File: src/rtl/masked_operand_sharer_if.sv
// Handshake and share bus between an operand producer, the sharer and the downstream masked adder.
interface masked_operand_sharer_if #(
    parameter int WIDTH   = 64,
    parameter int NSHARES = 3
);
    logic                       in_valid;
    logic                       in_ready;
    logic [WIDTH-1:0]           in_a;
    logic [WIDTH-1:0]           in_b;
    logic                       in_cin;
    logic                       seed_load;
    logic [WIDTH-1:0]           seed_a;
    logic [WIDTH-1:0]           seed_b;
    logic                       out_valid;
    logic                       out_ready;
    logic [NSHARES*WIDTH-1:0]   a_shares;
    logic [NSHARES*WIDTH-1:0]   b_shares;
    logic [NSHARES-1:0]         cin_shares;

    modport slave (
        input  in_valid, in_a, in_b, in_cin, seed_load, seed_a, seed_b, out_ready,
        output in_ready, out_valid, a_shares, b_shares, cin_shares
    );

    modport master (
        output in_valid, in_a, in_b, in_cin, seed_load, seed_a, seed_b, out_ready,
        input  in_ready, out_valid, a_shares, b_shares, cin_shares
    );
endinterface

File: src/rtl/masked_operand_sharer.sv
// Splits plain operands a, b and carry-in into NSHARES Boolean shares: NSHARES-1 random
// shares drawn from two Galois LFSRs, the last share being the running XOR residue.
module masked_operand_sharer #(
    parameter int          WIDTH   = 64,
    parameter int          NSHARES = 3,
    parameter logic [63:0] SEED_A  = 64'h0123_4567_89AB_CDEF,
    parameter logic [63:0] SEED_B  = 64'hFEDC_BA98_7654_3211,
    parameter logic [63:0] POLY    = 64'hD800_0000_0000_0000
) (
    input  logic                    clk,
    input  logic                    rst_n,
    masked_operand_sharer_if.slave  bus
);
    localparam int KW = (NSHARES > 2) ? $clog2(NSHARES - 1) : 1;
    localparam logic [KW-1:0]    K_LAST   = KW'(NSHARES - 2);
    localparam logic [WIDTH-1:0] SEED_A_W = SEED_A[WIDTH-1:0];
    localparam logic [WIDTH-1:0] SEED_B_W = SEED_B[WIDTH-1:0];
    localparam logic [WIDTH-1:0] POLY_W   = POLY[WIDTH-1:0];

    typedef enum logic [1:0] {IDLE, GEN, DONE} state_t;

    state_t            state_reg, state_next;
    logic [WIDTH-1:0]  lfsr_a_reg, lfsr_b_reg;
    logic [WIDTH-1:0]  acc_a_reg, acc_b_reg;
    logic              acc_c_reg;
    logic [KW-1:0]     k_reg;

    logic [WIDTH-1:0]  acc_a_next, acc_b_next;
    logic              acc_c_next;
    logic              cin_rnd;
    logic              last_share;

    function automatic logic [WIDTH-1:0] galois_step(input logic [WIDTH-1:0] s);
        return (s >> 1) ^ (s[0] ? POLY_W : '0);
    endfunction

    assign cin_rnd    = lfsr_a_reg[0] ^ lfsr_b_reg[WIDTH-1];
    assign acc_a_next = acc_a_reg ^ lfsr_a_reg;
    assign acc_b_next = acc_b_reg ^ lfsr_b_reg;
    assign acc_c_next = acc_c_reg ^ cin_rnd;
    assign last_share = (state_reg == GEN) && (k_reg == K_LAST);

    assign bus.in_ready  = (state_reg == IDLE);
    assign bus.out_valid = (state_reg == DONE);

    always_ff @(posedge clk or negedge rst_n) begin
        if (!rst_n) begin
            state_reg <= IDLE;
        end else begin
            state_reg <= state_next;
        end
    end

    always_comb begin
        state_next = state_reg;
        case (state_reg)
            IDLE:    if (bus.in_valid)  state_next = GEN;
            GEN:     if (last_share)    state_next = DONE;
            DONE:    if (bus.out_ready) state_next = IDLE;
            default: state_next = IDLE;
        endcase
    end

    // Seeds are loaded before the operand capture on the same edge, so an operand
    // accepted together with seed_load is masked with the fresh seed.
    always_ff @(posedge clk or negedge rst_n) begin
        if (!rst_n) begin
            lfsr_a_reg <= SEED_A_W;
            lfsr_b_reg <= SEED_B_W;
            acc_a_reg  <= '0;
            acc_b_reg  <= '0;
            acc_c_reg  <= 1'b0;
            k_reg      <= '0;
        end else begin
            case (state_reg)
                IDLE: begin
                    if (bus.seed_load) begin
                        lfsr_a_reg <= (bus.seed_a == '0) ? SEED_A_W : bus.seed_a;
                        lfsr_b_reg <= (bus.seed_b == '0) ? SEED_B_W : bus.seed_b;
                    end
                    if (bus.in_valid) begin
                        acc_a_reg <= bus.in_a;
                        acc_b_reg <= bus.in_b;
                        acc_c_reg <= bus.in_cin;
                        k_reg     <= '0;
                    end
                end
                GEN: begin
                    acc_a_reg  <= acc_a_next;
                    acc_b_reg  <= acc_b_next;
                    acc_c_reg  <= acc_c_next;
                    lfsr_a_reg <= galois_step(lfsr_a_reg);
                    lfsr_b_reg <= galois_step(lfsr_b_reg);
                    k_reg      <= k_reg + KW'(1);
                end
                default: ;
            endcase
        end
    end

    genvar gi;
    generate
        for (gi = 0; gi < NSHARES; gi++) begin : g_share
            logic [WIDTH-1:0] a_share_reg, b_share_reg;
            logic             c_share_reg;
            logic             share_we;
            logic [WIDTH-1:0] a_share_d, b_share_d;
            logic             c_share_d;

            if (gi < NSHARES - 1) begin : g_rnd
                assign share_we  = (state_reg == GEN) && (k_reg == KW'(gi));
                assign a_share_d = lfsr_a_reg;
                assign b_share_d = lfsr_b_reg;
                assign c_share_d = cin_rnd;
            end else begin : g_residue
                // Final share is the accumulator after absorbing the last random share.
                assign share_we  = last_share;
                assign a_share_d = acc_a_next;
                assign b_share_d = acc_b_next;
                assign c_share_d = acc_c_next;
            end

            always_ff @(posedge clk or negedge rst_n) begin
                if (!rst_n) begin
                    a_share_reg <= '0;
                    b_share_reg <= '0;
                    c_share_reg <= 1'b0;
                end else if (share_we) begin
                    a_share_reg <= a_share_d;
                    b_share_reg <= b_share_d;
                    c_share_reg <= c_share_d;
                end
            end

            assign bus.a_shares[gi*WIDTH +: WIDTH] = a_share_reg;
            assign bus.b_shares[gi*WIDTH +: WIDTH] = b_share_reg;
            assign bus.cin_shares[gi]              = c_share_reg;
        end
    endgenerate
endmodule
File: src/flat_wrapper.sv
// flat-port wrapper written by rule: the top's interface ports become plain ports
module masked_operand_sharer_flat 
#(
    parameter int          WIDTH   = 64,
    parameter int          NSHARES = 3,
    parameter logic [63:0] SEED_A  = 64'h0123_4567_89AB_CDEF,
    parameter logic [63:0] SEED_B  = 64'hFEDC_BA98_7654_3211,
    parameter logic [63:0] POLY    = 64'hD800_0000_0000_0000
)
  (clk, rst_n, bus_in_valid, bus_in_a, bus_in_b, bus_in_cin, bus_seed_load, bus_seed_a, bus_seed_b, bus_out_ready, bus_in_ready, bus_out_valid, bus_a_shares, bus_b_shares, bus_cin_shares);
  masked_operand_sharer_if #(.WIDTH(WIDTH), .NSHARES(NSHARES)) bus_i ();
  input  logic clk;
  input  logic rst_n;
  input wire logic [$bits(bus_i.in_valid)-1:0] bus_in_valid;
  input wire logic [$bits(bus_i.in_a)-1:0] bus_in_a;
  input wire logic [$bits(bus_i.in_b)-1:0] bus_in_b;
  input wire logic [$bits(bus_i.in_cin)-1:0] bus_in_cin;
  input wire logic [$bits(bus_i.seed_load)-1:0] bus_seed_load;
  input wire logic [$bits(bus_i.seed_a)-1:0] bus_seed_a;
  input wire logic [$bits(bus_i.seed_b)-1:0] bus_seed_b;
  input wire logic [$bits(bus_i.out_ready)-1:0] bus_out_ready;
  output wire logic [$bits(bus_i.in_ready)-1:0] bus_in_ready;
  output wire logic [$bits(bus_i.out_valid)-1:0] bus_out_valid;
  output wire logic [$bits(bus_i.a_shares)-1:0] bus_a_shares;
  output wire logic [$bits(bus_i.b_shares)-1:0] bus_b_shares;
  output wire logic [$bits(bus_i.cin_shares)-1:0] bus_cin_shares;
  assign bus_i.in_valid = bus_in_valid;
  assign bus_i.in_a = bus_in_a;
  assign bus_i.in_b = bus_in_b;
  assign bus_i.in_cin = bus_in_cin;
  assign bus_i.seed_load = bus_seed_load;
  assign bus_i.seed_a = bus_seed_a;
  assign bus_i.seed_b = bus_seed_b;
  assign bus_i.out_ready = bus_out_ready;
  assign bus_in_ready = bus_i.in_ready;
  assign bus_out_valid = bus_i.out_valid;
  assign bus_a_shares = bus_i.a_shares;
  assign bus_b_shares = bus_i.b_shares;
  assign bus_cin_shares = bus_i.cin_shares;
  masked_operand_sharer #(.WIDTH(WIDTH), .NSHARES(NSHARES), .SEED_A(SEED_A), .SEED_B(SEED_B), .POLY(POLY)) u_core (.clk(clk), .rst_n(rst_n), .bus(bus_i));
endmodule
File: config.mk
export PLATFORM = ihp-sg13g2
export DESIGN_NAME = masked_operand_sharer_flat
export DESIGN_NICKNAME = d
export VERILOG_FILES = /design/src/rtl/masked_operand_sharer_if.sv /design/src/rtl/masked_operand_sharer.sv /design/src/flat_wrapper.sv
export SDC_FILE = /design/constraint.sdc
export NUM_CORES = 1
export LEC_CHECK = 0
export ABC_AREA = 1
export BUFFER_PORTS_ARGS = -buffer_cell sg13g2_buf_1
export CAP_MARGIN = 20
export CORE_MARGIN = 25
export CORE_UTILIZATION = 60
export CTS_BUF_LIST = sg13g2_buf_8 sg13g2_buf_16
export DETAILED_ROUTE_END_ITERATION = 6
export PLACE_DENSITY_LB_ADDON = 0.1
export RECOVER_POWER = 100
export SYNTH_ARGS = -nofsm -noshare
export SYNTH_HDL_FRONTEND = slang
export SYNTH_SLANG_ARGS = --single-unit
File: constraint.sdc
create_clock -name clk -period 2.5 [get_ports clk]
set_input_delay 0.25 -clock clk [delete_from_list [all_inputs] [get_ports clk]]
set_output_delay 0.25 -clock clk [all_outputs]
set_load 0.02 [all_outputs]
==> results of run 1 <==
critical path, stage by stage (launching register included):
cell and delay, ps:
dfrbpq_1 240, inv_1 110, nor2_1 150, inv_1 180, nor2_2 260, buf_2 220
buf_1 180, buf_1 220, buf_1 190, nor2_1 80, a21oi_1 90
report_power, final:
group / switching, mW / internal (mW)
logic: 10.2 / 5.48
clock network: 3.18 / 6.55
registers: 2.67 / 21.5
total: 16.1 / 33.6
cells in the mapped netlist, types with 20 or more instances:
| cell type | n | area [um2] |
|---|---|---|
| xor2_1 | 64 | 929 |
| xnor2_1 | 72 | 1050 |
| buf_8 | 68 | 1600 |
| a21o_1 | 20 | 254 |
| buf_2 | 71 | 644 |
| inv_1 | 68 | 370 |
| mux2_1 | 128 | 2320 |
| dfrbpq_1 | 647 | 31700 |
| nand2_1 | 249 | 1810 |
| buf_1 | 90 | 653 |
| o21ai_1 | 357 | 3240 |
| nor2_1 | 603 | 4380 |
| a21oi_1 | 435 | 3950 |
| buf_4 | 32 | 464 |
per-stage QoR:
stage | power (mW) | area [um2]
2_1_floorplan | 34.7 | 53800
3_3_place_gp | 39.0 | 58100
3_5_place_dp | 39.7 | 58100
4_1_cts | 49.5 | 63200
5_1_grt | 51.8 | 63100
6_report | 49.6 | 63100
layer usage:
| metal | wire length [um] | part of all wire |
|---|---|---|
| Metal2 | 69500 | 0.50 |
| Metal3 | 62600 | 0.45 |
| Metal4 | 6710 | 0.048 |
| Metal5 | 144 | 0.0010 |
kinds of logic after synthesis:
group           share of synthesized area
xor+xnor                           0.0367
compound gates                      0.141
buf+inv                            0.0734
mux                                0.0432
simple gates                        0.116
flops                               0.589
how the worst max path moves through the flow:
stage	from	end	slack, ps
2_1_floorplan	u_core.state_reg[0]	u_core.g_share[2].a_share_reg[10]	1430
3_3_place_gp	u_core.state_reg[0]	u_core.g_share[2].a_share_reg[13]	750
3_5_place_dp	u_core.state_reg[0]	u_core.g_share[2].a_share_reg[13]	670
4_1_cts	u_core.state_reg[0]	u_core.g_share[2].a_share_reg[13]	660
5_1_grt	u_core.state_reg[0]	u_core.g_share[1].a_share_reg[32]	250
6_report	u_core.state_reg[0]	u_core.g_share[1].a_share_reg[32]	440
area by class of cell:
cell class,count,area [um2],area share
clock buffer,113,5130,0.0812
sequential,647,31700,0.502
inverter,71,392,0.00621
timing repair buffer,1071,7790,0.123
clock inverter,1,5.44,0.0000862
multi-input combinational,1948,18100,0.287
cells in the final DEF, fill, tap and decap left out, types with 71 or more instances in the layout:
cell      instances
buf_1          1067
buf_16          113
xnor2_1          72
inv_1            71
mux2_1          128
a21oi_1         435
nand2_1         249
nor2_1          604
dfrbpq_1        647
o21ai_1         357
==> summary.md, run 1 <==
| Metric | Value |
|---|---|
| P per Cell Area | 786 mW/mm2 |
| 1st-pass router iterations | 5 |
| Final Hold Fails | 0 |
| Die Width | 349 um |
| Library cells used by synthesis | 21 |
| Metal3 usage | 0.232 |
| Initial Util | 0.611 |
| Setup Viol. Count Final | 0 |
| Number of global-route vias before repair | 24.9k |
| Die ar. | 0.122 mm2 |
| Min Tclk post-route | 2060 ps |
| Critical Path Sink Type | flip-flop |
| Clk root buf | buf_16 |
| Hold Crit Class | input port to flip-flop |
| I/O Buffers | 650 |
| WL final | 139000 um |
| Unrepaired setup endpoints after global routing | false |
| Setup tns final | 0 ps |
| Metal4 Resource Use GR | 0.00561 |
| Rows | 78 |
| Synth warn | 1 |
| Antenna-violating nets left | 0 |
| CTS Buf Count | 98 |
| All-layer global routing usage | 0.144 |
| Util after Layout | 0.717 |
| Area Growth Syn to Fin | 17.4% |
| Fmax achieved | 486 MHz |
| Dpl ws | 670 ps |
| GRT Max-Usage Layer | Metal2 |
| Layout Skew | 10.8 ps |
| Outcome | finished, violations left |
| Max-fanout violation count | 1 |
| Synthesized area | 0.0538 mm2 |
| Crit Path Class | flip-flop to flip-flop |
| Metal2 usage | 0.351 |
| FF-to-FF path depth | 10 |
| Iteration-0 DRC Markers | 1776 |
| Worst reg2reg endpoint | u_core.g_share[1].a_share_reg[32] |
| Core area | 0.0880 mm2 |
| Vias | 24.8k |
| Avg WL per Cell | 36.1 um |
| Req. time, crit path | 2710 ps |
| Max Root-Sink Buffers | 3 |
| Vias per cell | 6.43 |
| Clock H-tree levels | 4 |
| Latest clock arrival within the worst-skew pair | 340 ps |
| PnR worst setup slack | 441 ps |
| Gpl congestion | 0.616 |
| Worst hold margin | 131 ps |
| Slew @ Worst Pin | 375 ps |
| First-pass GRT wire length | 200000 um |
| Ant. Diodes | 0 |
| Worst Hold Path EP | u_core.g_share[0].a_share_d[2] |
| IO Count | 651 |
| Crit share post-route | 0.824 |
| Residual DRC count | 0 |
| Post-CTS sizing | 0 |
| Crit path max fanout | 8 |
| Synth Flop Type | dfrbpq_1 |
| Initial antenna violation count | 0 |
| Seq/Total Area, Yosys | 0.589 |
| Fin nets | 4099 |
| #FFs+latches synth | 647 |
| # hold bufs at CTS | 0 |
| Tap Count | 0 |
| Largest net degree at the start of global routing | 17 |
| Clk sinks | 647 |
| Fin. max-slew vios | 0 |
| Leakage | 2020 nW |
| Peak VDD IR | 21.7 mV |
| Congestion Overflow GR | 0 |
| Synth Instances | 2931 |
| Syn avg cell area | 18.3 um2 |
| # Max-Cap Violations | 0 |
| WP data arrival | 2270 ps |
| Dpl cells | 3737 |
| Fill cells | 3837 |
| Failing checks | fanout limit |
| CP startpoint kind | flip-flop |
| Rel. slew slack | 0.850 |
| Chip Height | 349 um |
| Final Instance Count excl. Fillers | 3851 |
| HP Start | bus_seed_a[2] |
| CTS tree | built |
| Number of setup buffers added after CTS | 0 |
| Fraction of layout instances using a drive strength above 1 | 0.0312 |
| Flop2flop setup slack | 440 ps |
| DP HPWL | 113000 um |
| Net Count, Synth | 3193 |
| Worst hold path depth | 4 |
| Reg clk slew, reported paths | 20 ps |
| Worst reg2reg startpoint | u_core.state_reg[0] |
Note: power is estimated with default switching activity, not from simulation.
==> run 2, diff against run 1 <==
--- a/config.mk
+++ b/config.mk
@@ -9,7 +9,7 @@
 export BUFFER_PORTS_ARGS = -buffer_cell sg13g2_buf_1
 export CAP_MARGIN = 20
 export CORE_MARGIN = 25
-export CORE_UTILIZATION = 60
+export CORE_UTILIZATION = 55
 export CTS_BUF_LIST = sg13g2_buf_8 sg13g2_buf_16
 export DETAILED_ROUTE_END_ITERATION = 6
 export PLACE_DENSITY_LB_ADDON = 0.1
==> constraint.sdc (replaced) <==
create_clock -name clk -period 2 [get_ports clk]
set_input_delay 0.2 -clock clk [delete_from_list [all_inputs] [get_ports clk]]
set_output_delay 0.2 -clock clk [all_outputs]
set_load 0.02 [all_outputs]
==> run 2 against run 1 <==
The flow still finishes with violations (fanout limit). Cell count is 0.65% higher. Clock power is 25% higher. Clock-buffer cell count stayed put. Non-clock buffer count is 25 higher. Worst setup slack worse by 230 ps. Critical path depth is 2 lower. Sequential share of layout area is 0.24 points lower. Register-to-register slack worse by 230 ps. Sequential power is 25% higher. Critical path type unchanged.
==> summary.md, run 2 (synthesized netlist as in run 1, its figures left out) <==
| Metric | Value |
|---|---|
| Leakage | 2520 nW |
| Worst path cell trace | inv_4, nor2_2, inv_1, nor2_2, buf_8, buf_1, buf_1, mux2_1 |
| 1st-pass router iterations | 7 |
| Number of setup buffers added after CTS | 0 |
| Most frequent cells in the layout | buf_1 (1077), dfrbpq_1 (647), nor2_1 (604) |
| Fin. max-slew vios | 0 |
| WL final | 139000 um |
| Clk sinks | 647 |
| Worst reg2reg startpoint | u_core.state_reg[0] |
| Req. time, crit path | 2230 ps |
| # hold bufs at CTS | 0 |
| Die Width | 363 um |
| Outcome | finished, violations left |
| CP startpoint kind | flip-flop |
| CP Depth | 8 |
| CTS tree | built |
| Crit Path Class | flip-flop to flip-flop |
| Cell family with most CP delay | buffers and inverters |
| Fmax achieved | 559 MHz |
| Final Instance Area | 0.0634 mm2 |
| Rel. slew slack | 0.864 |
| Die ar. | 0.132 mm2 |
| Slew @ Worst Pin | 341 ps |
| WP data arrival | 2020 ps |
| Critical Path Sink Type | flip-flop |
| Crit share post-route | 0.895 |
| Dpl ws | 294 ps |
| Max-fanout violation count | 1 |
| Crit path max fanout | 8 |
| Latest clock arrival within the worst-skew pair | 350 ps |
| Vias | 24.6k |
| Layout Skew | 9.31 ps |
| Iteration-0 DRC Markers | 1212 |
| Flop2flop setup slack | 210 ps |
| All-layer global routing usage | 0.134 |
| Worst reg2reg endpoint | u_core.g_share[2].b_share_reg[37] |
| Hold Crit Class | input port to flip-flop |
| Total Power | 62.1 mW |
| Failing checks | fanout limit |
| Post-CTS sizing | 0 |
| # Max-Cap Violations | 0 |
| Ant. Diodes | 0 |
| Largest net degree at the start of global routing | 17 |
| Setup crit start | u_core.state_reg[0] |
| Tap Count | 0 |
| Reg clk slew, reported paths | 20 ps |
| Placed Area | 0.0586 mm2 |
| Setup tns final | 0 ps |
| Chip Height | 363 um |
| I/O Buffers | 650 |
| Util after Layout | 0.656 |
| Area Growth Syn to Fin | 18.0% |
| IO Count | 651 |
| Antenna-violating nets left | 0 |
| Commonest non-fill, non-tap cell in the layout | buf_1 |
| Number of global-route vias before repair | 25.4k |
| Setup Viol. Count Final | 0 |
| Congestion Overflow GR | 0 |
| Rows | 82 |
| Vias per cell | 6.35 |
| PnR worst setup slack | 210 ps |
| Residual DRC count | 0 |
| Fin nets | 4124 |
| Critical Path Max Stage Delay | 320 ps |
| FF-to-FF path depth | 8 |
| Unrepaired setup endpoints after global routing | false |
| Clk root buf | buf_16 |
| P per Cell Area | 979 mW/mm2 |
| CP bufs+invs | 5 |
| DP HPWL | 114000 um |
| Core area | 0.0967 mm2 |
| First-pass GRT wire length | 202000 um |
| Clock H-tree levels | 4 |
| Initial antenna violation count | 1 |
| Gpl congestion | 0.626 |
| Avg WL per Cell | 36.0 um |
| Max Root-Sink Buffers | 3 |
| Final Hold Fails | 0 |
| CTS Buf Count | 98 |
| Min Tclk post-route | 1790 ps |
| Initial Util | 0.556 |
| Crit-path slowest cell | nor2_2 |
| Peak VDD IR | 34.2 mV |
| Fraction of layout instances using a drive strength above 1 | 0.0348 |
| Crit path to | u_core.g_share[2].b_share_reg[37] |
run 2: cell count changes in the layout (fill, tap and decap cells not counted):
cell | before | now
buf_1 | 1067 | 1077
buf_2 | 3 | 11
buf_8 | 1 | 7
buf_4 | 0 | 1
run 2: worst reg2reg max path, delay by kind of cell, from the launching register on:
family / cells / stage delay (ps)
buf+inv: 5 / 840
mux: 1 / 200
simple gates: 2 / 390
flops: 1 / 230
run 2: how the worst min path moves through the flow:
| stage | from | slack [ps] | cells past startpoint | endpoint |
|---|---|---|---|---|
| 2_1_floorplan | u_core.acc_a_reg[10] | 280 | 2 | u_core.acc_a_reg[10] |
| 3_3_place_gp | u_core.acc_a_reg[43] | 290 | 2 | u_core.acc_a_reg[43] |
| 3_5_place_dp | u_core.acc_a_reg[40] | 290 | 2 | u_core.acc_a_reg[40] |
| 4_1_cts | bus_in_b[52] | 6 | 3 | u_core.acc_b_reg[52] |
| 5_1_grt | bus_in_b[26] | 10 | 3 | u_core.acc_b_reg[26] |
| 6_report | bus_in_valid | 60 | 2 | u_core.state_reg[0] |
run 2: metal layers:
metal   vias to the layer above  global-route usage  wire, um
Metal5                        -            0.000825       345
Metal2                    11852               0.308     67900
Metal1                    12100                   -         -
Metal4                       16             0.00335      4000
Metal3                      641               0.232     67200
run 2: where the power goes:
| group | internal (mW) | switching, mW | total (mW) |
|---|---|---|---|
| clock | 8.19 | 4.00 | 12.2 |
| combinational | 7.01 | 12.6 | 19.6 |
| sequential | 26.9 | 3.35 | 30.3 |
run 2: per-stage QoR:
step                std cells  hold slack [ps]
detailed placement       3762              289
floorplan                2931              276
finish                   3876             61.3
global route             3876             13.5
global placement         3761              286
CTS                      3876             5.55
run 2: layout make-up:
type,count,area [um2]
clock buffer,113,5130
clock inverter,1,5.44
fill,4616,33300
inverter,71,392
multi-input combinational,1948,18100
sequential,647,31700
timing repair buffer,1096,8100
==> run 3, diff against run 2 <==
--- a/config.mk
+++ b/config.mk
@@ -5,11 +5,10 @@
 export SDC_FILE = /design/constraint.sdc
 export NUM_CORES = 1
 export LEC_CHECK = 0
-export ABC_AREA = 1
 export BUFFER_PORTS_ARGS = -buffer_cell sg13g2_buf_1
 export CAP_MARGIN = 20
 export CORE_MARGIN = 25
-export CORE_UTILIZATION = 55
+export CORE_UTILIZATION = 56
 export CTS_BUF_LIST = sg13g2_buf_8 sg13g2_buf_16
 export DETAILED_ROUTE_END_ITERATION = 6
 export PLACE_DENSITY_LB_ADDON = 0.1
==> constraint.sdc (replaced) <==
create_clock -name clk -period 2 [get_ports clk]
set_input_delay 0.4 -clock clk [delete_from_list [all_inputs] [get_ports clk]]
set_output_delay 0.4 -clock clk [all_outputs]
set_load 0.02 [all_outputs]
==> run 3 against run 2 <==
The flow still finishes with violations (fanout limit). Worst setup slack gained 12 ps. Combinational power is 7% lower. Total power fell by 1.7%. Critical path depth unchanged. Sequential power about the same. Flip-flop and latch count unchanged. Critical path type unchanged. Highest routed layer unchanged.
==> summary.md, run 3 <==
| Metric | Value |
|---|---|
| Outcome | finished, violations left |
| Failing checks | fanout limit |
| IO Count | 651 |
| Final Hold Fails | 0 |
| Fin. max-slew vios | 0 |
| Fraction of layout instances using a drive strength above 1 | 0.0545 |
| Initial antenna violation count | 0 |
| Fin nets | 4082 |
| Slew @ Worst Pin | 535 ps |
| Synth Instances | 3008 |
| 1st-pass router iterations | 5 |
| Post-synth top area cell | dfrbpq_1 |
| Iteration-0 DRC Markers | 1664 |
| Most instantiated library cell after synthesis | dfrbpq_1 |
| All-layer global routing usage | 0.139 |
| Syn avg cell area | 18.6 um2 |
| #FFs+latches synth | 647 |
| Unrepaired setup endpoints after global routing | false |
| Reg clk slew, reported paths | 30 ps |
| Commonest non-fill, non-tap cell in the layout | buf_1 |
| Fmax achieved | 562 MHz |
| Number of setup buffers added after CTS | 0 |
| Max-fanout violation count | 1 |
| Synthesized area | 0.0559 mm2 |
| Vias | 25.8k |
| Highest Signal Layer | Metal5 |
| Area Growth Syn to Fin | 15.3% |
| Layout Skew | 10.3 ps |
| Tap Count | 0 |
| Clk root buf | buf_16 |
| Residual DRC count | 0 |
| WL final | 148000 um |
| Synth warn | 1 |
| Vias per cell | 6.74 |
| Req. time, crit path | 2210 ps |
| Antenna-violating nets left | 0 |
| Post-synth top cells | dfrbpq_1 (647), o21ai_1 (583), nand2_1 (399), buf_1 (218), a22oi_1 (175) |
| Initial Util | 0.565 |
| Library cells used by synthesis | 30 |
| Rows | 83 |
| Hold Crit Class | input port to flip-flop |
| CTS Buf Count | 98 |
| Latest clock arrival within the worst-skew pair | 350 ps |
| Die Width | 366 um |
| Crit Path Class | flip-flop to flip-flop |
| Net Count, Synth | 3270 |
| Number of global-route vias before repair | 25.6k |
| Avg WL per Cell | 38.7 um |
| CP startpoint kind | flip-flop |
| Min Tclk post-route | 1780 ps |
| Fill cells | 4756 |
| Metal3 wire length | 68200 um |
| Setup Viol. Count Final | 0 |
| Metal2 Routed Length | 73000 um |
| Leakage | 2610 nW |
| Congestion Overflow GR | 0 |
| I/O Buffers | 650 |
| Area occupied by registers | 0.0317 mm2 |
| P per Cell Area | 947 mW/mm2 |
| Clk sinks | 647 |
| Largest net degree at the start of global routing | 17 |
| First-pass GRT wire length | 210000 um |
| WP data arrival | 1980 ps |
| Seq/Total Area, Yosys | 0.567 |
| Post-CTS sizing | 0 |
| CTS tree | built |
| Ant. Diodes | 0 |
| # hold bufs at CTS | 0 |
| Flop2flop setup slack | 220 ps |
| Dominant cells by area after synthesis | dfrbpq_1 (57%), o21ai_1 (9.5%), nand2_1 (5.2%) |
| Critical Path Sink Type | flip-flop |
| Peak VDD IR | 25.3 mV |
| Util after Layout | 0.652 |
| Wire length on Metal4 | 7180 um |
| Synth Flop Type | dfrbpq_1 |
| Top-area cell type share of the netlist area | 0.567 |
| Gpl congestion | 0.636 |
| Crit share post-route | 0.889 |
| Setup tns final | 0 ps |
| Crit path max fanout | 8 |
| # Max-Cap Violations | 0 |
| Multi-input logic area | 0.0192 mm2 |
| Die ar. | 0.134 mm2 |
| Rel. slew slack | 0.787 |
| Chip Height | 366 um |
| Max Root-Sink Buffers | 3 |
| DP HPWL | 121000 um |
| Clock H-tree levels | 4 |
| Core area | 0.0989 mm2 |
| Most frequent cells in the layout | buf_1 (1086), dfrbpq_1 (647), o21ai_1 (583) |
run 3: changes by cell type after synthesis, moves of 47 or more:
cell / before / now
nor3_1: 0 / 68
buf_1: 90 / 218
nand2_1: 249 / 399
xnor2_1: 72 / 25
nor2_1: 603 / 81
a21oi_1: 435 / 133
o21ai_1: 357 / 583
a22oi_1: 14 / 175
nor2b_1: 0 / 62
nand2b_2: 0 / 51
run 3: power breakdown:
| group | switching [mW] | internal (mW) |
|---|---|---|
| Clock | 4.02 | 8.19 |
| Combinational | 11.5 | 6.71 |
| Sequential | 3.96 | 26.6 |
run 3: critical path: stages, from the launching register on:
cell	delay (ps)
dfrbpq_1	230
buf_1	170
nor2_1	200
and2_1	270
buf_8	150
buf_1	180
buf_1	260
a22oi_1	110
o21ai_1	60
run 3: through the flow:
stage / setup WS [ps] / cells / total power, mW / hold slack (ps) / area, um2
global placement: 48.1 / 3717 / 48.2 / 269 / 59700
finish: 222 / 3834 / 61.0 / 253 / 64500
floorplan: 769 / 3008 / 43.1 / 260 / 55900
global route: 98.6 / 3834 / 63.8 / 166 / 64500
CTS: 281 / 3834 / 61.2 / 184 / 64900
detailed placement: 60.3 / 3720 / 48.9 / 274 / 59700
run 3: worst paths after layout:
check,to,depth (start not counted),from
hold / removal,u_core.acc_a_reg[15],3,bus_in_a[15]
min in group asynchronous,u_core.acc_b_reg[36],2,rst_n
setup / recovery,u_core.acc_b_reg[27],8,u_core.state_reg[1]
max in group asynchronous,u_core.g_share[0].a_share_d[1],5,rst_n
setup reg to reg,u_core.acc_b_reg[27],8,u_core.state_reg[1]
hold reg to reg,u_core.g_share[2].a_share_reg[37],2,u_core.g_share[2].a_share_reg[37]
run 3: area by class of cell:
cell class,instances,share of cell area
clock buffer,113,0.0795
clock inverter,1,0.0000844
inverter,55,0.00470
multi-input combinational,1914,0.298
sequential,647,0.492
timing repair buffer,1104,0.126
run 3: metal layers:
metal   GRT usage  vias up
Metal1          -    12435
Metal2      0.333    12523
Metal3      0.229      862
Metal4    0.00533       14
Metal5          0        -
run 3: kinds of logic (layout without fill, tap and decap cells):
group,Yosys count,in the layout,share of synthesized area
buffers and inverters,447,1273,0.0897
multiplexers,121,121,0.0393
AND/OR/NAND/NOR,776,776,0.122
AO/OA/AOI/OAI,923,923,0.158
XOR/XNOR,94,94,0.0244
flip-flops,647,647,0.567
